### config.mk
export PLATFORM = ihp-sg13g2
export DESIGN_NAME = regfile_sweep
export DESIGN_NICKNAME = d
export VERILOG_FILES = /design/src/rtl/regfile_sweep.sv
export SDC_FILE = /design/constraint.sdc
export NUM_CORES = 2
export LEC_CHECK = 0
export ABC_AREA = 1
export BUFFER_PORTS_ARGS = -buffer_cell sg13g2_buf_2
export CORE_MARGIN = 24
export CORE_UTILIZATION = 50
export DETAILED_ROUTE_END_ITERATION = 16
export PLACE_DENSITY = 0.75
export SLEW_MARGIN = 20
export SYNTH_ARGS = -nofsm -noshare
export SYNTH_HDL_FRONTEND = slang
export SYNTH_SLANG_ARGS = --single-unit
export TNS_END_PERCENT = 100
### constraint.sdc
create_clock -name clk -period 1.8 [get_ports clk]
set_input_delay 0 -clock clk [delete_from_list [all_inputs] [get_ports clk]]
set_output_delay 0 -clock clk [all_outputs]
set_load 0.05 [all_outputs]
### src/rtl/regfile_sweep.sv
// Parametrised 2-read/1-write register file with a multi-cycle clear sweep and write-to-read bypass.
// Define REGFILE_XZR_EN to make entry DEPTH-1 a hardwired zero register.
module regfile_sweep #(
  parameter int WIDTH     = 64,
  parameter int ADDR_BITS = 5
) (
  input  logic                 clk,
  input  logic                 reset,
  input  logic                 clear,
  input  logic                 write,
  input  logic [ADDR_BITS-1:0] wrAddr,
  input  logic [WIDTH-1:0]     wrData,
  input  logic [ADDR_BITS-1:0] rdAddrA,
  input  logic [ADDR_BITS-1:0] rdAddrB,
  output logic [WIDTH-1:0]     rdDataA,
  output logic [WIDTH-1:0]     rdDataB,
  output logic                 busy
);

  localparam int DEPTH = 2 ** ADDR_BITS;
  localparam logic [ADDR_BITS-1:0] LAST = ADDR_BITS'(DEPTH - 1);

  typedef enum logic {
    IDLE,
    CLEAR
  } state_t;

  state_t                 state_q, state_d;
  logic [ADDR_BITS-1:0]   cnt_q, cnt_d;
  logic                   busy_q, busy_d;
  logic [WIDTH-1:0]       mem_q [DEPTH];

  logic                   mem_we;
  logic [ADDR_BITS-1:0]   mem_addr;
  logic [WIDTH-1:0]       mem_wdata;
  logic                   wr_accept;
  logic [WIDTH-1:0]       rd_a, rd_b;

`ifdef REGFILE_XZR_EN
  assign wr_accept = write && (wrAddr != LAST);
`else
  assign wr_accept = write;
`endif

  // A clear on the same idle edge as a write still lets the write land; the sweep zeroes it later.
  always_comb begin
    state_d   = state_q;
    cnt_d     = cnt_q;
    mem_we    = 1'b0;
    mem_addr  = wrAddr;
    mem_wdata = wrData;
    case (state_q)
      IDLE: begin
        mem_we = wr_accept;
        if (clear) begin
          state_d = CLEAR;
          cnt_d   = '0;
        end
      end
      CLEAR: begin
        mem_we    = 1'b1;
        mem_addr  = cnt_q;
        mem_wdata = '0;
        cnt_d     = cnt_q + 1'b1;
        if (cnt_q == LAST) begin
          state_d = IDLE;
        end
      end
      default: begin
        state_d = IDLE;
      end
    endcase
    if (reset) begin
      mem_we = 1'b0;
    end
    busy_d = (state_d == CLEAR);
  end

  always_ff @(posedge clk) begin
    if (reset) begin
      state_q <= CLEAR;
      cnt_q   <= '0;
      busy_q  <= 1'b1;
    end else begin
      state_q <= state_d;
      cnt_q   <= cnt_d;
      busy_q  <= busy_d;
    end
  end

  always_ff @(posedge clk) begin
    if (mem_we) begin
      mem_q[mem_addr] <= mem_wdata;
    end
  end

  // Priority: busy forces zero, then the zero register, then bypass, then storage.
  always_comb begin
    rd_a = mem_q[rdAddrA];
    rd_b = mem_q[rdAddrB];
    if (write && (wrAddr == rdAddrA)) rd_a = wrData;
    if (write && (wrAddr == rdAddrB)) rd_b = wrData;
`ifdef REGFILE_XZR_EN
    if (rdAddrA == LAST) rd_a = '0;
    if (rdAddrB == LAST) rd_b = '0;
`endif
    if (busy_q) begin
      rd_a = '0;
      rd_b = '0;
    end
  end

  assign rdDataA = rd_a;
  assign rdDataB = rd_b;
  assign busy    = busy_q;

endmodule

==> summary.txt <==
Outcome
  • Status: finished with violations
  • Failing checks: max-fanout violations

Power and ir drop
  • Clock share of power: 37.4%
  • Leakage power: 14700 nW
  • Max VDD drop: 20.5 mV
  • Int Pwr: 92.8 mW
  • Sw Pwr: 20.7 mW
  • Seq pwr share: 54.9%
  • Logic pwr share: 7.7%
  • PwrDens: 401 nW/um2
  • Switch share: 18.2%

Finish
  • Final Util: 57.5%
  • Area grow syn2layout: 14.2%
  • Post-route cell area: 283000 um2
  • FILL cells: 26822
  • Final nets: 21799
  • Fraction of layout cells with a size suffix above 1: 13.0%

Worst setup path
  • Critical path launch point type: flop
  • Crit Path Max Fanout: 8
  • Worst-case reg-to-reg path depth: 12
  • CP cell instances: inv_8 -> buf_1 -> nor2_2 -> a21oi_2 -> nand2_2 -> nor2_1 -> buf_4 -> nand2_2 -> buf_8 -> buf_8 -> buf_1 -> o21ai_1
  • Critical Path Max Stage Delay: 0.21 ns
  • Crit path required time: 2.13 ns
  • Critical Path AT: 2.09 ns
  • CP Capture Type: flop
  • Crit Path Category: reg2reg
  • Slowest stage cell, crit path: dfrbpq_2

Route
  • First-pass DRT Iterations: 5
  • Routed wl Metal4: 65500 um
  • Final ANT Viol Nets: 0
  • Wl on Metal2: 298000 um
  • Via density: 6.22
  • Routed len/inst: 31.5 um
  • Metal3 wire len: 313000 um
  • DR DRC count: 0
  • Drt first-iter violations: 11503
  • Final wirelength: 684000 um
  • Vias: 135006

STA
  • Pins Over Slew Limit: 0
  • Worst Skew: 0.0191 ns
  • Fmax: 566 MHz
  • RSZ-0062 raised after global routing: true
  • Max transition margin: 85.3%
  • Worst-Margin Slew: 0.370 ns
  • Tmin final: 1.77 ns
  • Max-fanout violation count: 3
  • Fin crit share: 98.1%
  • Final hold vios: 0
  • Endpoints failing setup: 0

Synthesis
  • Yosys cell types: 28
  • Syn Inst Count: 17623
  • Post-synthesis sequential area ratio: 40.7%
  • Dominant cells by area after synthesis: dfrbpq_1, nand2_1, nand3_1
  • Synth warn: 1
  • Yosys top cell area share: 40.7%
  • Yosys reg bits: 2054
  • Synth area leader: dfrbpq_1
  • Post-Syn Area: 247000 um2
  • Syn Area/Cell: 14.0 um2

Clocking
  • CTS root buffer: buf_16
  • # H-tree levels: 6
  • Clk slew on worst S/H paths: 0.03 ns
  • Num CTS Buffers: 338
  • Clk Latency, worst-skew pair: 0.47 ns
  • CTS tree: done
  • # clock sinks: 2054
  • Clk buf depth: 4

Global route
  • Total grt overflow: 0
  • Global-route wire length before repair: 976000 um
  • Largest net degree at the start of global routing: 17
  • Vias in the first global route: 125095
  • Total Routing Usage GR: 14.8%
  • Initial antenna violation count: 8

Placement
  • Placed cell areas: 262000 um2
  • Port bufs: 211
  • DP Wirelength: 531000 um
  • GP Congestion: 0.568

Floorplanning
  • Placeable Area: 492000 um2
  • Chip width: 752 um
  • N_taps: 0
  • Initial Util: 50.3%
  • FP Rows: 185
  • Die H: 752 um
  • Die ar.: 565000 um2
  • IO Count: 212

Min path
  • Hold Path Cell Cnt: 4
  • Min-delay worst type: in2reg

Job
  • MaxCap Viol Count: 0
-- synthesized netlist by cell type, drive strengths merged --
| master | number |
|---|---|
| a21oi | 681 |
| inv | 1319 |
| a221oi | 2 |
| nor2b | 165 |
| nor3 | 58 |
| nor4 | 1 |
| buf | 1698 |
| nand2 | 5400 |
| nor2 | 409 |
| xor2 | 6 |
| nand2b | 372 |
| o21ai | 2657 |
| dfrbpq | 2054 |
| nand3b | 31 |
| tiehi | 1 |
| nand3 | 2768 |
| a22oi | 1 |
-- worst paths after layout --
check,startpoint,slack [ns],endpoint
worst max-delay path,busy$_SDFF_PP1_,0.03,mem_q[25][52]$_DFFE_PP_
worst min-delay path,wrData[57],0.20,mem_q[14][57]$_DFFE_PP_
worst max register to register,busy$_SDFF_PP1_,0.03,mem_q[25][52]$_DFFE_PP_
worst min register to register,mem_q[13][46]$_DFFE_PP_,0.29,mem_q[13][46]$_DFFE_PP_
-- logic make-up after synthesis --
family / synth area share [%]
simple gates: 29.6
compound gates: 12.3
buf+inv: 17.4
flops: 40.7
xor+xnor: 0.0352
other cells: 0.00293
-- worst max-delay path: cells and delay by family, from the launching register on --
kind                   cells  cell delay, ns
AOI/OAI and AO/OA          2            0.30
buffers and inverters      6            0.73
DFF                        1            0.21
and+or+nand+nor            4            0.37
-- what timing repair did --
item | CTS | global route
gates resized for setup | 206 | 888
setup endpoints to repair | 185 | 450
setup buffers | 0 | 52
hold buffers | 69 | 0
endpoints found under the hold margin | 1442 | 0
pin swaps | 20 | 248
-- cells in the final DEF (no fill, tap or decap), drive strengths merged --
| cell type | Yosys | layout |
|---|---|---|
| dlygate4sd3 | 0 | 69 |
| buf | 1698 | 3670 |
| antennanp | 0 | 4 |
| a21oi | 681 | 681 |
| xor2 | 6 | 6 |
| nor2 | 409 | 409 |
| nand3 | 2768 | 2768 |
| inv | 1319 | 1320 |
| nor3 | 58 | 58 |
| nor2b | 165 | 165 |
| a221oi | 2 | 2 |
| nand2b | 372 | 372 |
| nor4 | 1 | 1 |
| nand3b | 31 | 31 |
| nand2 | 5400 | 5400 |
| a22oi | 1 | 1 |
| tiehi | 1 | 2054 |
| o21ai | 2657 | 2657 |
| dfrbpq | 2054 | 2054 |
-- final cells by class --
| class | instances | area [um2] | area share, % |
|---|---|---|---|
| Clock inverter | 1 | 7.26 | 0.00257 |
| Antenna cell | 4 | 21.8 | 0.00770 |
| Inverter | 1319 | 7560 | 2.67 |
| Multi-Input combinational cell | 12551 | 105000 | 37.3 |
| Sequential cell | 2054 | 101000 | 35.7 |
| Clock buffer | 341 | 15500 | 5.47 |
| Timing Repair Buffer | 3398 | 38400 | 13.6 |
| Tie cell | 2054 | 14900 | 5.27 |
-- metal layers --
layer | global-route usage (%) | share of wire (%)
Metal5 | 0.434 | 1.1
Metal4 | 1.14 | 9.6
Metal3 | 25.0 | 46
Metal2 | 33.4 | 44
-- power by group through the flow --
stage | combinational [mW] | clock, mW | sequential (mW)
finish | 8.75 | 42.5 | 62.3
detailed placement | 8.07 | 0 | 62.7
floorplan | 5.71 | 0 | 62.7
global placement | 7.97 | 0 | 62.7
global route | 9.39 | 43.9 | 62.3
CTS | 8.25 | 42.2 | 62.2
-- through the flow --
step / cells / hold WS (ns) / setup TNS (ns) / setup slack [ns] / total power [mW]
floorplan: 19676 / 0.135 / 0 / 0.384 / 68.4
finish: 21722 / 0.198 / 0 / 0.0346 / 114
detailed placement: 21273 / 0.197 / -28.97 / -0.595 / 70.8
global placement: 21263 / 0.193 / -3.38 / -0.329 / 70.7
CTS: 21677 / 0.00591 / 0 / 0.0000926 / 113
global route: 21718 / 0.0302 / -2.16 / -0.138 / 116
-- sequential cells by signal, indices dropped and copies added (netlist names) --
signal,cells
mem_q,2048
cnt_q,5
busy,1
Note: power is estimated with default switching activity, not from simulation.
